### src/rtl/multicycle_alu.sv
// rtl/multicycle_alu.sv - flag-setting ALU with a shift-add multi-cycle multiplier
//
// Ports:
//   clk, reset      rising-edge clock, synchronous active-high reset
//   start           operation request, only accepted while idle
//   Op[4:0]         operation select
//   A, B            operands, captured at the start edge
//   S               update the Z/N/C/V flags when the operation completes
//   out             registered result
//   zero, n, c, v   registered condition flags
//   busy            a multiply is in progress
//   done            one-cycle completion pulse
module multicycle_alu #(
    parameter int WIDTH  = 32,
    parameter int MUL_EN = 1
) (
    input  logic             clk,
    input  logic             reset,
    input  logic             start,
    input  logic [4:0]       Op,
    input  logic [WIDTH-1:0] A,
    input  logic [WIDTH-1:0] B,
    input  logic             S,
    output logic [WIDTH-1:0] out,
    output logic             zero,
    output logic             n,
    output logic             c,
    output logic             v,
    output logic             busy,
    output logic             done
);

    localparam logic [4:0] OP_MUL = 5'b10100;
    localparam int         CW     = $clog2(WIDTH) + 1;

    typedef enum logic {IDLE, MUL} state_t;
    state_t state, state_next;

    logic [CW-1:0]    cnt;
    logic [WIDTH-1:0] acc, mcand, mplier, mul_sum;
    logic             s_q;

    logic is_mul, accept, mul_last;

    // ALU decode results
    logic [WIDTH-1:0] lres, x, y, val;
    logic [2:0]       k;
    logic             arith, v_from_add, v_zero, wr, def;
    logic [WIDTH+1:0] sum_u, sum_s;
    logic             add_c, add_v;

    assign is_mul   = (Op == OP_MUL) && (MUL_EN != 0);
    assign accept   = (state == IDLE) && start;
    assign mul_last = (state == MUL) && (cnt == CW'(WIDTH - 1));
    assign mul_sum  = acc + (mplier[0] ? mcand : '0);

    // State register
    always_ff @(posedge clk) begin
        if (reset) state <= IDLE;
        else       state <= state_next;
    end

    // Next-state logic
    always_comb begin
        state_next = state;
        case (state)
            IDLE: if (start && is_mul) state_next = MUL;
            MUL:  if (mul_last)        state_next = IDLE;
        endcase
    end

    // Output logic
    always_comb begin
        busy = (state == MUL);
    end

    // Every add/subtract form is x + y + k; subtraction feeds ~operand with
    // k=1 (or k=c for the borrow forms), so C falls out as NOT borrow.
    always_comb begin
        lres       = '0;
        x          = '0;
        y          = '0;
        k          = 3'd0;
        arith      = 1'b0;
        v_from_add = 1'b0;
        v_zero     = 1'b0;
        wr         = 1'b1;
        def        = 1'b1;
        case (Op)
            5'b00000: begin lres = A & B;  v_zero = 1'b1; end
            5'b00001: begin lres = A ^ B;  v_zero = 1'b1; end
            5'b00010: begin x = A; y = ~B; k = 3'd1;         arith = 1'b1; v_from_add = 1'b1; end
            5'b00011: begin x = B; y = ~A; k = 3'd1;         arith = 1'b1; v_from_add = 1'b1; end
            5'b00100: begin x = A; y = B;  k = 3'd0;         arith = 1'b1; v_from_add = 1'b1; end
            5'b00101: begin x = A; y = B;  k = {2'b00, c};   arith = 1'b1; v_from_add = 1'b1; end
            5'b00110: begin x = A; y = ~B; k = {2'b00, c};   arith = 1'b1; v_from_add = 1'b1; end
            5'b00111: begin x = B; y = ~A; k = {2'b00, c};   arith = 1'b1; v_from_add = 1'b1; end
            5'b01000: begin lres = A & B;  v_zero = 1'b1; wr = 1'b0; end
            5'b01001: begin lres = A ^ B;  v_zero = 1'b1; wr = 1'b0; end
            5'b01010: begin x = A; y = ~B; k = 3'd1; arith = 1'b1; v_from_add = 1'b1; wr = 1'b0; end
            5'b01011: begin x = A; y = B;  k = 3'd0; arith = 1'b1; v_from_add = 1'b1; wr = 1'b0; end
            5'b01100: begin lres = A | B;  v_zero = 1'b1; end
            5'b01101: begin lres = B;      v_zero = 1'b1; end
            5'b01110: begin lres = A & ~B; v_zero = 1'b1; end
            5'b01111: begin lres = ~B;     v_zero = 1'b1; end
            5'b10000: begin lres = A; end
            5'b10001: begin x = A; y = '0;     k = 3'd4; arith = 1'b1; v_from_add = 1'b1; end
            5'b10010: begin x = A; y = B;      k = 3'd4; arith = 1'b1; v_from_add = 1'b1; end
            5'b10011: begin x = A; y = B << 2; k = 3'd0; arith = 1'b1; end
            default:  def = 1'b0;
        endcase
    end

    // Two guard bits hold the exact sum: unsigned overflow gives C, and a
    // signed result that does not survive truncation to WIDTH bits gives V.
    always_comb begin
        sum_u = {2'b00, x} + {2'b00, y} + {{(WIDTH-1){1'b0}}, k};
        sum_s = {{2{x[WIDTH-1]}}, x} + {{2{y[WIDTH-1]}}, y} + {{(WIDTH-1){1'b0}}, k};
        add_c = |sum_u[WIDTH+1:WIDTH];
        add_v = (sum_s != {{2{sum_s[WIDTH-1]}}, sum_s[WIDTH-1:0]});
        val   = arith ? sum_u[WIDTH-1:0] : lres;
    end

    // Datapath and flags
    always_ff @(posedge clk) begin
        if (reset) begin
            out    <= '0;
            zero   <= 1'b0;
            n      <= 1'b0;
            c      <= 1'b0;
            v      <= 1'b0;
            done   <= 1'b0;
            cnt    <= '0;
            acc    <= '0;
            mcand  <= '0;
            mplier <= '0;
            s_q    <= 1'b0;
        end else begin
            done <= 1'b0;
            if (accept) begin
                if (is_mul) begin
                    acc    <= '0;
                    mcand  <= A;
                    mplier <= B;
                    cnt    <= '0;
                    s_q    <= S;
                end else begin
                    done <= 1'b1;
                    if (def) begin
                        if (wr) out <= val;
                        if (S) begin
                            n    <= val[WIDTH-1];
                            zero <= (val == '0);
                            if (arith)           c <= add_c;
                            if (v_from_add)      v <= add_v;
                            else if (v_zero)     v <= 1'b0;
                        end
                    end
                end
            end else if (state == MUL) begin
                // One multiplier bit per cycle; the last step writes out directly.
                if (mul_last) begin
                    out  <= mul_sum;
                    done <= 1'b1;
                    if (s_q) begin
                        n    <= mul_sum[WIDTH-1];
                        zero <= (mul_sum == '0);
                    end
                end else begin
                    acc    <= mul_sum;
                    mcand  <= mcand << 1;
                    mplier <= mplier >> 1;
                    cnt    <= cnt + CW'(1);
                end
            end
        end
    end

endmodule

### config.mk
export PLATFORM = asap7
export DESIGN_NAME = multicycle_alu
export DESIGN_NICKNAME = d
export VERILOG_FILES = /design/src/rtl/multicycle_alu.sv
export SDC_FILE = /design/constraint.sdc
export NUM_CORES = 1
export LEC_CHECK = 0
export BUFFER_PORTS_ARGS = -buffer_cell BUFx2_ASAP7_75t_R
export CORE_MARGIN = 3
export CORE_UTILIZATION = 63
export CORNER = TC
export DETAILED_ROUTE_END_ITERATION = 8
export PLACE_DENSITY = 0.84
export SLEW_MARGIN = 30
export SYNTH_ARGS = -nofsm -noshare
export SYNTH_HDL_FRONTEND = slang
export SYNTH_SLANG_ARGS = --single-unit
### constraint.sdc
# times in ps, capacitances in fF
create_clock -name clk -period 1390 [get_ports clk]
set_clock_uncertainty 20 [all_clocks]
set_input_delay 139 -clock clk [delete_from_list [all_inputs] [get_ports clk]]
set_output_delay 139 -clock clk [all_outputs]
set_load 10 [all_outputs]
### asap7_excerpts/config.mk
# Excerpt of asap7/config.mk
# The design's config.mk overrides what is set with ?=.
export DONT_USE_CELLS          = *x1p*_ASAP7* *xp*_ASAP7*
export DONT_USE_CELLS          += SDF* ICG*
export PLACE_DENSITY ?= 0.60
export MIN_ROUTING_LAYER       ?= M2
export MIN_CLK_ROUTING_LAYER   ?= M4
export MAX_ROUTING_LAYER       ?= M7
### asap7_excerpts/tech.lef
# Excerpt of asap7/lef/asap7_tech_1x_201209.lef
LAYER M2
  TYPE ROUTING ;
  DIRECTION HORIZONTAL ;
  WIDTH 0.018 ;
  PITCH 0.045 0.036 ;
END M2
LAYER M3
  TYPE ROUTING ;
  DIRECTION VERTICAL ;
  PITCH 0.036 ;
  WIDTH 0.018 ;
END M3
LAYER M4
  TYPE ROUTING ;
  DIRECTION HORIZONTAL ;
  PITCH 0.048 ;
  WIDTH 0.024 ;
END M4
LAYER M5
  TYPE ROUTING ;
  DIRECTION VERTICAL ;
  PITCH 0.048 ;
  WIDTH 0.024 ;
END M5
LAYER M6
  TYPE ROUTING ;
  DIRECTION HORIZONTAL ;
  PITCH 0.064 ;
  WIDTH 0.032 ;
END M6
LAYER M7
  TYPE ROUTING ;
  DIRECTION VERTICAL ;
  PITCH 0.064 ;
  WIDTH 0.032 ;
  TYPE ROUTING ;
  DIRECTION VERTICAL ;
END M7
# Excerpt of asap7/lef/asap7sc7p5t_28_R_1x_220121a.lef
SITE asap7sc7p5t
  CLASS CORE ;
  SIZE 0.054 BY 0.270 ;
END asap7sc7p5t
### asap7_excerpts/setRC.tcl
# Excerpt of asap7/setRC.tcl
# kohm/um and fF/um, for estimates until the routed wires are extracted.
set_layer_rc -layer M2 -resistance 4.62311E-02 -capacitance 1.84542E-01
set_layer_rc -layer M3 -resistance 3.63251E-02 -capacitance 1.53955E-01
set_layer_rc -layer M4 -resistance 2.03083E-02 -capacitance 1.89434E-01
set_layer_rc -layer M5 -resistance 1.93005E-02 -capacitance 1.71593E-01
set_layer_rc -layer M6 -resistance 1.18619E-02 -capacitance 1.76146E-01
set_layer_rc -layer M7 -resistance 1.25311E-02 -capacitance 1.47030E-01
set_wire_rc -signal -resistance 3.23151E-02 -capacitance 1.73323E-01
set_wire_rc -clock -resistance 5.13971E-02 -capacitance 1.44549E-01
### asap7_excerpts/cells.lib
/* Parts of the Liberty data used for synthesis and timing (excerpt, values as in the source).
   Cells: for some kinds of gate, the type with the most total area after synthesis of the first
   run. It also covers part of the worst setup path after synthesis of the first run. Some of that
   path's arcs have their delay table, with only the index points near the path's slews and loads.
   Of an arc's conditions, only those that set its delay on the path are kept. All files have the
   units and conditions of the first. Everything else is left out. */
/* asap7/lib/NLDM/asap7sc7p5t_AO_RVT_TT_nldm_211120.lib.gz */
library (asap7sc7p5t_AO_RVT_TT_nldm_211120) {
  delay_model : table_lookup;
  capacitive_load_unit (1,ff);
  leakage_power_unit : "1pW";
  time_unit : "1ps";
  voltage_unit : "1V";
  nom_temperature : 25;
  nom_voltage : 0.7;
  operating_conditions (PVT_0P7V_25C) {
    process : 1;
    temperature : 25;
    voltage : 0.7;
  }
  lu_table_template (delay_template_7x7_x1) {
    variable_1 : input_net_transition;
    variable_2 : total_output_net_capacitance;
  }
  cell (AO21x1_ASAP7_75t_R) {
    area : 0.08748;
    leakage_power () {
      value : 121.333;
    }
    pin (Y) {
      direction : output;
      function : "(A1 * A2) + (B)";
      max_capacitance : 46.08;
      timing () {
        related_pin : "B";
        timing_sense : positive_unate;
        timing_type : combinational;
        when : "(!A1 * A2)";
        cell_fall (delay_template_7x7_x1) {
          index_1 ("5, 10, 20, 40");
          index_2 ("0.72, 1.44, 2.88");
          values ( \
            "20.81, 23.8612, 29.1279", \
            "22.0584, 25.1099, 30.3734", \
            "24.6174, 27.6486, 32.9208", \
            "28.9417, 32.0751, 37.433" \
          );
        }
      }
    }
    pin (A1) {
      direction : input;
      capacitance : 0.556025;
    }
    pin (A2) {
      direction : input;
      capacitance : 0.57002;
    }
    pin (B) {
      direction : input;
      capacitance : 0.570737;
    }
  }
}
/* asap7/lib/NLDM/asap7sc7p5t_INVBUF_RVT_TT_nldm_220122.lib.gz */
library (asap7sc7p5t_INVBUF_RVT_TT_nldm_211120) {
  lu_table_template (delay_template_7x7_x1) {
    variable_1 : input_net_transition;
    variable_2 : total_output_net_capacitance;
  }
  cell (BUFx2_ASAP7_75t_R) {
    area : 0.0729;
    pin (Y) {
      direction : output;
      function : "A";
      max_capacitance : 92.16;
      timing () {
        related_pin : "A";
        timing_sense : positive_unate;
        timing_type : combinational;
        cell_fall (delay_template_7x7_x1) {
          index_1 ("10, 20, 40");
          index_2 ("2.88, 5.76");
          values ( \
            "23.2247, 28.4881", \
            "26.8191, 32.0155", \
            "33.4216, 38.7057" \
          );
        }
      }
    }
    pin (A) {
      direction : input;
      capacitance : 0.534279;
    }
  }
  cell (INVx1_ASAP7_75t_R) {
    area : 0.04374;
    pin (Y) {
      direction : output;
      function : "!A";
      max_capacitance : 46.08;
      timing () {
        related_pin : "A";
        timing_sense : negative_unate;
        timing_type : combinational;
        cell_rise (delay_template_7x7_x1) {
          index_1 ("10, 20, 40");
          index_2 ("0.72, 1.44, 2.88");
          values ( \
            "8.69936, 11.6159, 17.3129", \
            "11.5932, 15.2686, 21.1646", \
            "15.6899, 20.6986, 28.2361" \
          );
        }
      }
    }
    pin (A) {
      direction : input;
      capacitance : 0.619928;
    }
  }
  cell (INVx3_ASAP7_75t_R) {
    area : 0.0729;
    pin (Y) {
      direction : output;
      function : "!A";
      max_capacitance : 92.16;
      timing () {
        related_pin : "A";
        timing_sense : negative_unate;
        timing_type : combinational;
        cell_fall (delay_template_7x7_x1) {
          index_1 ("10, 20, 40");
          index_2 ("2.88, 5.76, 11.52");
          values ( \
            "8.34563, 11.4836, 17.7814", \
            "10.9878, 14.9703, 21.4408", \
            "14.5221, 19.9901, 28.1584" \
          );
        }
      }
    }
    pin (A) {
      direction : input;
      capacitance : 1.76686;
    }
  }
}
/* asap7/lib/NLDM/asap7sc7p5t_OA_RVT_TT_nldm_211120.lib.gz */
library (asap7sc7p5t_OA_RVT_TT_nldm_211120) {
  cell (OA211x2_ASAP7_75t_R) {
    area : 0.11664;
    leakage_power () {
      value : 158.446;
    }
    pin (Y) {
      direction : output;
      function : "(A1 * B * C) + (A2 * B * C)";
      max_capacitance : 92.16;
    }
    pin (A1) {
      direction : input;
      capacitance : 0.488092;
    }
    pin (A2) {
      direction : input;
      capacitance : 0.516908;
    }
    pin (B) {
      direction : input;
      capacitance : 0.393812;
    }
    pin (C) {
      direction : input;
      capacitance : 0.404454;
    }
  }
}
/* asap7/lib/NLDM/asap7sc7p5t_SEQ_RVT_TT_nldm_220123.lib */
library (asap7sc7p5t_SEQ_RVT_TT_nldm_220123) {
  cell (DFFHQNx1_ASAP7_75t_R) {
    area : 0.2916;
    leakage_power () {
      value : 229.737;
    }
    pin (QN) {
      direction : output;
      function : "IQN";
      max_capacitance : 46.08;
    }
    pin (CLK) {
      direction : input;
      capacitance : 0.474736;
    }
    pin (D) {
      direction : input;
      capacitance : 0.558822;
    }
    ff (IQN,IQNN) {
      clocked_on : "CLK";
      next_state : "!D";
    }
  }
}
/* asap7/lib/NLDM/asap7sc7p5t_SIMPLE_RVT_TT_nldm_211120.lib.gz */
library (asap7sc7p5t_SIMPLE_RVT_TT_nldm_211120) {
  lu_table_template (delay_template_7x7_x1) {
    variable_1 : input_net_transition;
    variable_2 : total_output_net_capacitance;
  }
  cell (AND4x2_ASAP7_75t_R) {
    area : 0.11664;
    pin (Y) {
      direction : output;
      function : "(A * B * C * D)";
      max_capacitance : 92.16;
      timing () {
        related_pin : "A";
        timing_sense : positive_unate;
        timing_type : combinational;
        cell_fall (delay_template_7x7_x1) {
          index_1 ("10, 20");
          index_2 ("2.88, 5.76");
          values ( \
            "21.2865, 26.3951", \
            "24.8031, 29.8587" \
          );
        }
      }
    }
    pin (A) {
      direction : input;
      capacitance : 0.594102;
    }
    pin (B) {
      direction : input;
      capacitance : 0.551155;
    }
    pin (C) {
      direction : input;
      capacitance : 0.548683;
    }
    pin (D) {
      direction : input;
      capacitance : 0.565816;
    }
  }
  cell (FAx1_ASAP7_75t_R) {
    area : 0.20412;
    pin (CON) {
      direction : output;
      function : "(!A * !B) + (!A * !CI) + (!B * !CI)";
      max_capacitance : 46.08;
    }
    pin (SN) {
      direction : output;
      function : "(A * B * !CI) + (A * !B * CI) + (!A * B * CI) + (!A * !B * !CI)";
      max_capacitance : 46.08;
      timing () {
        related_pin : "CON";
        timing_sense : negative_unate;
        timing_type : combinational_fall;
        when : "(A * B * !CI)";
        cell_fall (delay_template_7x7_x1) {
          index_1 ("40, 80, 160");
          index_2 ("0.72, 1.44, 2.88, 5.76");
          values ( \
            "18.2866, 23.1746, 31.0126, 44.0089", \
            "23.8213, 30.5483, 41.0534, 57.5739", \
            "30.8099, 39.9598, 54.6252, 76.8691" \
          );
        }
      }
    }
    pin (A) {
      direction : input;
      capacitance : 1.82696;
    }
    pin (B) {
      direction : input;
      capacitance : 1.99671;
    }
    pin (CI) {
      direction : input;
      capacitance : 1.49446;
    }
  }
  cell (OR3x2_ASAP7_75t_R) {
    area : 0.10206;
    pin (Y) {
      direction : output;
      function : "(A) + (B) + (C)";
      max_capacitance : 92.16;
      timing () {
        related_pin : "B";
        timing_sense : positive_unate;
        timing_type : combinational;
        cell_rise (delay_template_7x7_x1) {
          index_1 ("10, 20");
          index_2 ("1.44, 2.88");
          values ( \
            "17.6263, 20.8771", \
            "20.9206, 24.1533" \
          );
        }
      }
    }
    pin (A) {
      direction : input;
      capacitance : 0.59146;
    }
    pin (B) {
      direction : input;
      capacitance : 0.551112;
    }
    pin (C) {
      direction : input;
      capacitance : 0.58047;
    }
  }
  cell (XOR2x2_ASAP7_75t_R) {
    area : 0.16038;
    leakage_power () {
      value : 239.295;
    }
    pin (Y) {
      direction : output;
      function : "(A * !B) + (!A * B)";
      max_capacitance : 92.16;
    }
    pin (A) {
      direction : input;
      capacitance : 0.920837;
    }
    pin (B) {
      direction : input;
      capacitance : 0.972031;
    }
  }
}
**Word level (Yosys, flattened, before mapping)**

Cells that the tools add are included.
Widths: inputs -> output; s select.

- Input bits: 73
- Register bits: 141
- Logic and storage cells: 140
- Output and inout port bits: 38

- Bitwise operators: 8
- Reduce and logical (&&, ||, !) cells: 31
- $add $sub $neg: 6
- Equal/unequal tests: 28
- Muxes and demuxes: 55

Operators by type and width:

| operator | count |
|---|---|
| $mux 32 | 20 |
| $pmux 32 s7 | 1 |
| $pmux 32 s4 | 1 |
| $add 32x32->33 | 2 |
| $and 32x32->32 | 2 |
| $logic_not 32->1 | 2 |
| $not 32->32 | 2 |
| $pmux 32 s2 | 1 |
| $eq 5x4->1 const B | 8 |
| $add 33x3->34 | 1 |
| $add 33x4->34 | 1 |
| $add 32x32->32 | 1 |
| $or 32x32->32 | 1 |
| $xor 32x32->32 | 1 |
| $mux 1 | 26 |
| $eq 5x5->1 const B | 5 |
| $mux 6 | 4 |
| $eq 5x3->1 const B | 4 |
| $reduce_or 20->1 | 1 |
| $reduce_and 5->1 | 3 |
| $reduce_or 11->1 | 1 |
| $eq 5x2->1 const B | 2 |
| $ne 2x2->1 const B | 5 |
| $reduce_or 10->1 | 1 |
| 19 further kinds | 32 |

**Depth between registers and ports, before layout**

Gate-level depths: netlist of the first run.

- Word-level depth: 11
- Depth in mapped cells: 24
- Gate-level depth less buffers: 23

**Worst setup path after synthesis of the first run**

OpenSTA, ideal clock, no wires.

- Path type: input -> register
- From: input Op[3]
- To: register zero
- Data required time: 1355.9 ps
- Library setup time: 14.1 ps
- Setup slack: 475.1 ps
- Stages on the path: 21
- Arrival: 880.8 ps
- Path through: BUFx6f INVx3 AND4x2 BUFx3 BUFx2 BUFx2 BUFx2 AO221x1 FAx1 FAx1 OR3x1 AO21x1 OR4x1 INVx1 AND5x1 AND5x2 AND5x1 AND5x1 AND5x1 AND5x1 OR3x2

- Cells in the longest elaborated chain, start to end: 11

RTL lines:

| item | RTL line | source |
|---|---|---|
| start, declared | 20 | `input logic [4:0] Op,` |
| $eq 5x5->1 (tied with other cells) | 89 | `case (Op)` |
| $reduce_or 9->1 (no source line) (tied with other cells) | n/a |  |
| $pmux 32 s2 or $pmux 32 s4 (tied branches) | 89 |  |
| $add 32x32->33 | 117 | `sum_u = {2'b00, x} + {2'b00, y} + {{(WIDTH-1){1'b0}}, k};` |
| $add 33x3->34 | 117 |  |
| $mux 32 | 121 | `val = arith ? sum_u[WIDTH-1:0] : lres;` |
| $logic_not 32->1 | 153 | `zero <= (val == '0);` |
| $mux 1 | 151 | `if (S) begin` |
| $mux 1 | 149 | `if (def) begin` |
| $mux 1 | 141 | `if (is_mul) begin` |
| $mux 1 | 140 | `if (accept) begin` |
| end signal, assigned | 153 |  |
| end signal, assigned | 167 | `zero <= (mul_sum == '0);` |
| end, declared | 25 | `output logic zero,` |

Several ways; a longest one is shown, not always the timed one. The select of a mux whose other input is x is not followed.
A chain may end at the register's enable or synchronous reset.

**Worst setup path in the final report of the first run**

- From: input Op[1]
- To: register zero

Same word-level chain as after synthesis.

**The excerpt's cells in the synthesized netlist of the first run**

Instances and area:

| cell type | count | area (um^2) |
|---|---|---|
| DFFHQNx1 | 141 | 41.116 |
| AO21x1 | 218 | 19.071 |
| OA211x2 | 133 | 15.513 |
| XOR2x2 | 77 | 12.349 |
| BUFx2 | 139 | 10.133 |
| INVx1 | 156 | 6.823 |
| FAx1 | 7 | 1.429 |
| OR3x2 | 3 | 0.306 |
| AND4x2 | 1 | 0.117 |
| INVx3 | 1 | 0.073 |
| types not in the excerpt (40) | 1001 | 117.938 |
| all cells | 1877 | 224.867 |

**Cell delays on the worst setup path before layout of the first run**

OpenSTA, ideal clock, no wires.

- Path type: input -> register
- Input arrival: 139.0 ps

Arcs:

| cell type | arc | transitions | slew at the input (ps) | load (fF) | cell delay (ps) | output arrival (ps) |
|---|---|---|---|---|---|---|
| BUFx6f | A -> Y | rise -> rise | 0.0 | 8.15 | 17.1 | 156.1 |
| INVx3 | A -> Y | rise -> fall | 16.2 | 3.80 | 11.2 | 167.3 |
| AND4x2 | A -> Y | fall -> fall | 12.4 | 4.77 | 25.5 | 192.8 |
| BUFx3 | A -> Y | fall -> fall | 19.9 | 4.36 | 26.1 | 218.9 |
| BUFx2 | A -> Y | fall -> fall | 14.6 | 4.79 | 28.3 | 247.3 |
| BUFx2 | A -> Y | fall -> fall | 20.6 | 5.17 | 31.1 | 278.4 |
| BUFx2 | A -> Y | fall -> fall | 21.9 | 4.97 | 31.2 | 309.6 |
| AO221x1 | A2 -> Y | fall -> fall | 21.2 | 2.00 | 39.1 | 348.7 |
| FAx1 | B -> CON | fall -> rise | 20.6 | 4.80 | 57.8 | 406.5 |
| FAx1 | CON -> SN | rise -> fall | 101.0 | 2.62 | 42.5 | 449.0 |
| FAx1 | B -> CON | fall -> rise | 59.0 | 2.02 | 47.8 | 496.7 |
| FAx1 | CON -> SN | rise -> fall | 62.1 | 0.59 | 20.3 | 517.0 |
| OR3x1 | A -> Y | fall -> fall | 30.2 | 0.57 | 31.7 | 548.7 |
| AO21x1 | B -> Y | fall -> fall | 11.3 | 1.06 | 23.9 | 572.6 |
| OR4x1 | C -> Y | fall -> fall | 12.4 | 0.62 | 36.9 | 609.5 |
| INVx1 | A -> Y | fall -> rise | 13.4 | 0.51 | 8.7 | 618.2 |
| AND5x1 | E -> Y | rise -> rise | 9.0 | 0.93 | 41.7 | 659.9 |
| AND5x2 | E -> Y | rise -> rise | 18.5 | 0.51 | 40.5 | 700.4 |
| AND5x1 | E -> Y | rise -> rise | 12.9 | 0.51 | 40.6 | 741.0 |
| AND5x1 | E -> Y | rise -> rise | 14.9 | 0.51 | 40.9 | 781.9 |
| AND5x1 | E -> Y | rise -> rise | 14.9 | 0.47 | 40.8 | 822.7 |
| AND5x1 | D -> Y | rise -> rise | 14.6 | 0.54 | 40.7 | 863.4 |
| OR3x2 | B -> Y | rise -> rise | 15.2 | 0.56 | 17.4 | 880.8 |

- Arrival: 880.8 ps
- Data required time: 1355.9 ps
- Setup slack: 475.1 ps

==> impl_metrics.json, run 1 <==
{
  "outcome": "completed",
  "fin_crit_ps": 985,
  "cp.required_ps": 1440,
  "drive_above_1_share_pct": 38.3,
  "yosys_warnings": 1,
  "syn_to_final_growth_pct": 3.79,
  "timing.rr.end": "zero",
  "ys_ff_latch": 141,
  "busiest_layer": "M3",
  "overflow": 0,
  "synthDominantCellAreaShare_pct": 18.3,
  "r2r_slack_ps": 531,
  "track_usage_pct": 11.0,
  "ys_seq_area_share_pct": 18.3,
  "die_w_um": 24.9,
  "layout_commonest_cell": "AO21x1",
  "start_kind": "input pin",
  "cp_common_cell": "AND5x1",
  "reg2regPathDepth": 23,
  "nNetsFinal": 1950,
  "multi_input_area_um2": 165,
  "synthTopCellsByArea": "DFFHQNx1, AO21x1, AOI211x1, OA211x2, XOR2x2",
  "crit_family": "simple AND/OR/NAND/NOR gates",
  "holdBufCountCts": 0,
  "holdPathEnd": "acc[31]",
  "async_reset_ff_share_pct": 0,
  "placed_cells": 1987,
  "placed_cell_area_um2": 227,
  "drt_iter0_drc": 560,
  "grt_max_degree": 90,
  "slew_violations": 0,
  "drtPass1Iterations": 4,
  "tns_ps": 0,
  "hpwl_um": 4520,
  "timing.hold.ws_ps": 38.1,
  "core-area_um2": 351,
  "clockBufferDepth": 2,
  "rr_startpoint": "mplier[0]",
  "yosysTopAreaCell": "DFFHQNx1",
  "drt_wl_total_um": 5940,
  "p_leak_nw": 222,
  "synth_area_um2": 225,
  "viasPerCell": 9.19,
  "synth_top_flop_cell": "DFFHQNx1",
  "crit_path_end_kind": "flop",
  "crit_fanout": 32,
  "path_buf_inv": 2,
  "max_cap_viol_count": 0,
  "avgSynthCellArea_um2": 0.120,
  "dp_slack_ps": 342,
  "ff_latch_area_um2": 41.1,
  "fin_crit_sh_pct": 70.9,
  "hold_viol": 0,
  "slew_headroom_pct": 28.7,
  "numCtsBuffers": 17,
  "io_pins": 111,
  "max_stage_delay_ps": 114,
  "die_area_um2": 620,
  "root_buffer": "BUFx4",
  "final_cell_mix": "AO21x1, INVx1, DFFHQNx1, OA211x2, BUFx2",
  "crit_arrival_ps": 1035,
  "die_h_um": 24.9,
  "row_count": 69,
  "power_density_mw_per_mm2": 1640,
  "cts_setup_buffers": 0,
  "peakVddDrop_mv": 1.02,
  "ant_nets": 0,
  "grt_util_m3_pct": 23.7,
  "rsz0062_at_grt": "false",
  "cts_resized": 0,
  "synth_fp_nets": 1957,
  "cp_cell_sequence": "BUFx2 -> NOR2x1 -> AND3x1 -> OR2x2 -> AO21x1 -> AO221x1 -> FAx1 -> FAx1 -> OR3x1 -> AO21x1 -> OR4x1 -> INVx1 -> AND5x1 -> AND5x2 -> AND5x1 -> AND5x1 -> AND5x1 -> AND5x1 -> OR3x2",
  "critPathKind": "in -> reg",
  "critPathSlowestCell": "FAx1",
  "cts.reportedPaths.clkPinSlew_ps": 15,
  "grt_pass1_vias": 16099,
  "hp-class": "reg -> reg",
  "clkSinkCount": 141,
  "final_cell_count_no_fill": 2020,
  "fmax_mhz": 1010,
  "antennaDiodeCount": 0,
  "use_m2_pct": 23.2,
  "syn_inst": 1877,
  "worst_slack_ps": 405,
  "total_power_mw": 0.382,
  "hold_path_depth": 1,
  "synth.distinct_cells": 50,
  "finalSetupViolations": 0,
  "port_buffers": 110,
  "cts_tree": "built",
  "final_area_um2": 233,
  "vias": 18555,
  "utilization_pct": 66.5,
  "start_util_pct": 64.0,
  "m4_usage_pct": 3.69,
  "clkLatencyLatePin_ps": 88,
  "drc": 0,
  "gp_routability_congestion": 0.605,
  "max_slew.worst_pin.slew_ps": 228,
  "wl_per_cell_um": 2.94,
  "min_from": "acc[31]",
  "fillCellCount": 1849,
  "htree_levels": 4,
  "grt_pass1_wl_um": 8880
}
-- worst max path at each step --
stage	end	slack [ps]	cells after the start	start
2_1_floorplan	zero	475	21	Op[3]
6_report	zero	405	19	Op[1]
3_3_place_gp	zero	363	19	Op[1]
4_1_cts	zero	425	19	Op[1]
5_1_grt	zero	389	19	Op[1]
3_5_place_dp	zero	342	19	Op[1]
-- power breakdown --
group	switching (mW)	leakage, nW	internal [mW]	total, mW
Combinational	0.0669	181	0.0473	0.114
Clock	0.0506	9.05	0.0874	0.138
Sequential	0.00361	31.2	0.126	0.129
-- synthesized netlist by cell type, types with 4 or more instances --
master	instances
AND2x2	109
AND3x1	40
AND4x1	40
AND5x1	12
AO211x2	5
AO21x1	218
AO221x1	56
AO222x2	11
AO22x1	39
AO32x1	20
AOI211x1	93
AOI21x1	38
AOI22x1	13
BUFx2	139
BUFx3	4
BUFx6f	5
DFFHQNx1	141
FAx1	7
INVx1	156
MAJx2	21
NAND2x1	68
NAND3x1	4
NOR2x1	91
OA211x2	133
OA21x2	49
OA22x2	4
OA31x2	4
OAI21x1	24
OAI22x1	36
OR2x2	66
OR3x1	48
OR4x1	15
XNOR2x2	66
XOR2x2	77
-- final cells by class --
type / instances / share of cell area, %
clock buffers: 26 / 2.44
repair buffers: 125 / 4.25
multi-input cells: 1427 / 70.8
clock inverters: 5 / 0.169
inverters: 158 / 2.98
well taps: 138 / 1.72
flip-flops and latches: 141 / 17.6
-- sequential cells by signal (all words and copies together) (netlist names) --
name and count:
busy 1, n 1, v 1, c 1, out 32, mplier 32, cnt 6, s_q 1
zero 1, mcand 32, acc 32, done 1
-- logic make-up after synthesis --
logic type      synth area share [%]
fa+ha+maj                       1.86
xor+xnor                        10.3
simple gates                    20.6
flops                           18.3
buf+inv                         8.23
compound gates                  40.8
-- layer usage --
metal	routed length (µm)	up-vias
M7	0	-
M4	823	135
M1	-	6853
M2	1850	10005
M6	1	0
M5	223	2
M3	3040	1560
(Power assumes the default switching activity.)
==> run 2, diff against run 1 <==
--- a/config.mk
+++ b/config.mk
@@ -7,10 +7,10 @@
 export LEC_CHECK = 0
 export BUFFER_PORTS_ARGS = -buffer_cell BUFx2_ASAP7_75t_R
 export CORE_MARGIN = 3
-export CORE_UTILIZATION = 63
+export CORE_UTILIZATION = 57
 export CORNER = TC
 export DETAILED_ROUTE_END_ITERATION = 8
-export PLACE_DENSITY = 0.84
+export PLACE_DENSITY = 0.81
 export SLEW_MARGIN = 30
 export SYNTH_ARGS = -nofsm -noshare
 export SYNTH_HDL_FRONTEND = slang
==> constraint.sdc (replaced) <==
# times in ps, capacitances in fF
create_clock -name clk -period 790 [get_ports clk]
set_clock_uncertainty 20 [all_clocks]
set_input_delay 79 -clock clk [delete_from_list [all_inputs] [get_ports clk]]
set_output_delay 79 -clock clk [all_outputs]
set_load 10 [all_outputs]
==> impl_metrics.json, run 2 (synthesis results as in run 1) <==
{
  "core-area_um2": 385,
  "cts.reportedPaths.clkPinSlew_ps": 15,
  "fin_crit_sh_pct": 96.8,
  "antennaDiodeCount": 0,
  "finalSetupViolations": 0,
  "power_density_mw_per_mm2": 2840,
  "drt_iter0_drc": 669,
  "ant_nets": 0,
  "max_stage_delay_ps": 62,
  "viasPerCell": 9.13,
  "utilization_pct": 61.9,
  "crit_family": "compound AO/OA/AOI/OAI gates",
  "clkSinkCount": 141,
  "gp_routability_congestion": 0.620,
  "hold_path_depth": 3,
  "fmax_mhz": 1310,
  "cp.required_ps": 843,
  "max_cap_viol_count": 0,
  "die_area_um2": 669,
  "layout_commonest_cell": "AO21x1",
  "die_w_um": 25.9,
  "drtPass1Iterations": 4,
  "hpwl_um": 4660,
  "wl_per_cell_um": 2.95,
  "row_count": 72,
  "crit_path_end_kind": "flop",
  "drt_wl_total_um": 6140,
  "syn_to_final_growth_pct": 6.09,
  "clockBufferDepth": 2,
  "use_m2_pct": 22.8,
  "root_buffer": "BUFx4",
  "crit_fanout": 4,
  "hp-class": "in -> reg",
  "fin_crit_ps": 765,
  "track_usage_pct": 10.5,
  "peakVddDrop_mv": 1.91,
  "start_kind": "flop",
  "cts_tree": "built",
  "io_pins": 111,
  "min_from": "reset",
  "slew_violations": 0,
  "crit_arrival_ps": 818,
  "slew_headroom_pct": 25.0,
  "grt_pass1_vias": 16759,
  "overflow": 0,
  "timing.rr.end": "zero",
  "critPathKind": "reg -> reg",
  "vias": 18972,
  "grt_pass1_wl_um": 9170,
  "path_buf_inv": 0,
  "start_util_pct": 58.4,
  "numCtsBuffers": 17,
  "outcome": "completed",
  "r2r_slack_ps": 25,
  "grt_util_m3_pct": 22.0,
  "busiest_layer": "M2",
  "timing.hold.ws_ps": 8.80,
  "cp_cell_sequence": "OR2x2 -> OR2x2 -> AO21x1 -> AO21x1 -> AO21x1 -> OAI22x1 -> FAx1 -> NOR2x1 -> AO222x2 -> OAI21x1 -> AO211x2 -> AND4x1 -> AO211x2 -> AO21x1 -> AO221x1 -> AO21x1 -> AND5x1 -> OA222x2 -> NAND3x1 -> AOI211x1 -> AO221x1 -> AND5x1 -> OR3x2",
  "htree_levels": 4,
  "critPathSlowestCell": "DFFHQNx2",
  "max_slew.worst_pin.slew_ps": 240,
  "drc": 0,
  "m4_usage_pct": 3.35,
  "port_buffers": 110,
  "grt_max_degree": 97,
  "nNetsFinal": 2001,
  "drive_above_1_share_pct": 40.0,
  "hold_viol": 0,
  "cts_resized": 0,
  "final_cell_mix": "AO21x1, INVx1, DFFHQNx1, OA211x2, BUFx2",
  "rr_startpoint": "mplier[0]",
  "p_leak_nw": 230,
  "die_h_um": 25.9,
  "holdPathEnd": "out[29]",
  "reg2regPathDepth": 23,
  "clkLatencyLatePin_ps": 87,
  "cp_common_cell": "AO21x1"
}
==> run 2: cell count changes in the layout (fill, tap and decap cells not counted), moves of 2 or more <==
cell / previous run / this run
BUFx3: 13 / 54
BUFx6f: 0 / 12
INVx3: 5 / 2
BUFx16f: 2 / 0
INVx5: 1 / 3
==> run 2: routing by layer <==
metal | wire [µm] | vias up
M2 | 1930 | 10261
M5 | 216 | 4
M4 | 907 | 159
M7 | 0 | -
M3 | 3090 | 1591
M6 | 0 | 0
M1 | - | 6957
==> run 2: metrics by stage <==
| step | instances | TNS [ps] | worst slack, ps | total power, mW | instance area, µm² |
|---|---|---|---|---|---|
| 2_1_floorplan | 1877 | -11.5 | -11.5 | 0.399 | 225 |
| 3_3_place_gp | 2041 | 0 | 27.7 | 0.437 | 232 |
| 3_5_place_dp | 2043 | 0 | 13.0 | 0.440 | 232 |
| 4_1_cts | 2076 | 0 | 24.1 | 0.675 | 238 |
| 5_1_grt | 2078 | -2.22 | -2.22 | 0.690 | 239 |
| 6_report | 2078 | 0 | 25.3 | 0.677 | 239 |
==> run 2: worst max path at each step <==
stage                     slack (ps)  depth (start not counted)   end       from
after floorplan                  -12                         21  zero      Op[3]
after global placement            28                         22  zero      Op[0]
after detailed placement          13                         22  zero      Op[0]
after CTS                         24                         23  zero  mplier[0]
after global routing              -2                         23  zero  mplier[0]
final                             25                         23  zero  mplier[0]
==> run 2: what timing repair did <==
| action | in CTS | in global routing |
|---|---|---|
| endpoints found under the setup margin | 0 | 1 |
| setup buffers | 0 | 2 |
| hold buffers | 1 | 0 |
| endpoints found under the hold margin | 3 | 0 |
==> run 2: report_power, final <==
| group | switching [mW] | internal [mW] | total (mW) |
|---|---|---|---|
| Sequential | 0.00574 | 0.221 | 0.227 |
| Combinational | 0.121 | 0.0879 | 0.209 |
| Clock | 0.0934 | 0.148 | 0.241 |
| Total | 0.220 | 0.456 | 0.677 |
==> run 2: final cells by class <==
cell class	instances	area (µm²)
flip-flops and latches	141	41.1
well taps	144	4.20
multi-input cells	1427	165
repair buffers	176	14.5
inverters	158	7.03
clock inverters	7	0.889
clock buffers	25	5.39
fillers	1977	147
==> run 2: worst reg2reg max path, stage by stage (launching register included) <==
cell and delay, ps:
DFFHQNx2 62, OR2x2 27, OR2x2 19, AO21x1 17, AO21x1 17, AO21x1 27, OAI22x1 23, FAx1 53
NOR2x1 21, AO222x2 50, OAI21x1 19, AO211x2 31, AND4x1 35, AO211x2 28, AO21x1 29, AO221x1 39
AO21x1 21, AND5x1 47, OA222x2 39, NAND3x1 14, AOI211x1 15, AO221x1 32, AND5x1 47, OR3x2 21
==> run 3, diff against run 2 <==
--- a/config.mk
+++ b/config.mk
@@ -7,10 +7,11 @@
 export LEC_CHECK = 0
 export BUFFER_PORTS_ARGS = -buffer_cell BUFx2_ASAP7_75t_R
 export CORE_MARGIN = 3
-export CORE_UTILIZATION = 57
+export CORE_UTILIZATION = 50
 export CORNER = TC
 export DETAILED_ROUTE_END_ITERATION = 8
-export PLACE_DENSITY = 0.81
+export PLACE_DENSITY = 0.72
+export RECOVER_POWER = 50
 export SLEW_MARGIN = 30
 export SYNTH_ARGS = -nofsm -noshare
 export SYNTH_HDL_FRONTEND = slang
==> impl_metrics.json, run 3 (synthesis results as in run 1) <==
{
  "overflow": 0,
  "crit_path_end_kind": "flop",
  "die_area_um2": 740,
  "cp_cell_sequence": "OR2x2 -> OR2x2 -> AO21x1 -> AO21x1 -> AO21x1 -> OAI22x1 -> FAx1 -> NOR2x1 -> AO222x2 -> OAI21x1 -> AO211x2 -> AND4x1 -> AO211x2 -> AO21x2 -> AO221x1 -> AO21x1 -> AND5x1 -> OA222x2 -> NAND3x1 -> AOI211x1 -> AO221x1 -> AND5x1 -> OR3x2",
  "viasPerCell": 8.92,
  "grt_pass1_vias": 16381,
  "max_stage_delay_ps": 68,
  "start_util_pct": 51.1,
  "wl_per_cell_um": 2.92,
  "layout_commonest_cell": "AO21x1",
  "io_pins": 111,
  "cts_tree": "built",
  "reg2regPathDepth": 23,
  "gp_routability_congestion": 0.633,
  "hold_path_depth": 2,
  "drc": 0,
  "holdPathEnd": "s_q",
  "worst_slack_ps": 25.0,
  "clkLatencyLatePin_ps": 87,
  "row_count": 77,
  "finalSetupViolations": 0,
  "wl_m2_um": 2000,
  "drive_above_1_share_pct": 40.1,
  "holdBufCountCts": 0,
  "numCtsBuffers": 17,
  "rr_startpoint": "mplier[0]",
  "nNetsFinal": 2005,
  "max_slew.worst_pin.slew_ps": 398,
  "max_cap_viol_count": 0,
  "drtPass1Iterations": 4,
  "die_h_um": 27.2,
  "syn_to_final_growth_pct": 6.01,
  "slew_headroom_pct": -24.4,
  "root_buffer": "BUFx4",
  "ff_latch_area_um2": 41.2,
  "fin_crit_ps": 765,
  "outcome": "finished, violations left",
  "grt_max_degree": 72,
  "fmax_mhz": 1310,
  "hold_viol": 0,
  "antennaDiodeCount": 0,
  "timing.rr.end": "zero",
  "slew_violations": 66,
  "wl_m3_um": 3020,
  "critPathSlowestCell": "DFFHQNx3",
  "vias": 18649,
  "min_from": "S",
  "die_w_um": 27.2,
  "hp-class": "in -> reg",
  "drt_wl_total_um": 6110,
  "dp_slack_ps": 16.5,
  "final_cell_mix": "AO21x1, INVx1, DFFHQNx1, OA211x2, BUFx2",
  "cp_common_cell": "AO21x1",
  "ant_nets": 0,
  "violations": "slew limit",
  "clkSinkCount": 141,
  "grt_pass1_wl_um": 9070,
  "start_kind": "flop",
  "crit_arrival_ps": 818,
  "htree_levels": 4,
  "clockBufferDepth": 2,
  "core-area_um2": 440,
  "fin_crit_sh_pct": 96.8,
  "drt_iter0_drc": 599,
  "fillCellCount": 2240,
  "power_density_mw_per_mm2": 2720,
  "multi_input_area_um2": 165,
  "critPathKind": "reg -> reg",
  "cp.required_ps": 843,
  "r2r_slack_ps": 25,
  "rsz0062_at_grt": "false",
  "track_usage_pct": 9.48,
  "hpwl_um": 4710,
  "cts.reportedPaths.clkPinSlew_ps": 15,
  "p_leak_nw": 230,
  "top_layer_used": "M5",
  "peakVddDrop_mv": 1.78,
  "crit_fanout": 4,
  "wl_m4_um": 880,
  "port_buffers": 110,
  "tns_ps": 0
}
-- run 3: where the power goes --
group / total (mW) / switching, mW / internal (mW) / leakage [nW]
Combinational: 0.210 / 0.121 / 0.0888 / 191
Sequential: 0.227 / 0.00574 / 0.221 / 31.2
Clock: 0.210 / 0.0887 / 0.122 / 7.42
Total: 0.647 / 0.216 / 0.432 / 230
-- run 3: final cells by class --
class | instances | area share (%)
clock buffers | 23 | 1.90
repair buffers | 180 | 6.35
inverters | 158 | 2.95
multi-input cells | 1427 | 69.4
clock inverters | 7 | 0.257
well taps | 154 | 1.88
flip-flops and latches | 141 | 17.3
-- run 3: critical path, delay by kind of cell (launching register included) --
kind / cells / cell delay [ps]
AOI/OAI and AO/OA: 14 / 384
adders and majority gates: 1 / 51
DFF: 1 / 68
and+or+nand+nor: 8 / 227
-- run 3: routing by layer --
| layer | up-vias | global-route usage (%) |
|---|---|---|
| M5 | 0 | 2.04 |
| M3 | 1459 | 19.5 |
| M1 | 6962 | - |
| M6 | 0 | 0 |
| M4 | 141 | 3.63 |
| M2 | 10087 | 20.7 |
| M7 | - | 0 |
-- run 3: worst max path at each step --
stage                         start  endpoint  slack, ps  cells past startpoint
after CTS                 mplier[0]      zero         16                     23
final                     mplier[0]      zero         25                     23
after floorplan               Op[3]      zero        -12                     21
after global routing      mplier[0]      zero          1                     23
after global placement        Op[3]      zero         24                     22
after detailed placement      Op[3]      zero         16                     22
-- run 3: stage by stage --
| step | total power [mW] | hold WS, ps | util (%) | cell area [µm²] | instances |
|---|---|---|---|---|---|
| 3_5_place_dp | 0.441 | 35.9 | 52.9 | 233 | 2056 |
| 3_3_place_gp | 0.439 | 34.7 | 52.8 | 232 | 2053 |
| 5_1_grt | 0.662 | 3.10 | 54.2 | 238 | 2090 |
| 4_1_cts | 0.646 | 5.70 | 54.0 | 238 | 2086 |
| 6_report | 0.647 | 9.51 | 54.2 | 238 | 2090 |
| 2_1_floorplan | 0.399 | 33.7 | - | 225 | 1877 |
-- run 3: what timing repair did --
| item | in CTS | in global routing |
|---|---|---|
| setup endpoints to repair | 0 | 1 |
| resized for setup | 0 | 2 |
| setup buffers | 0 | 2 |
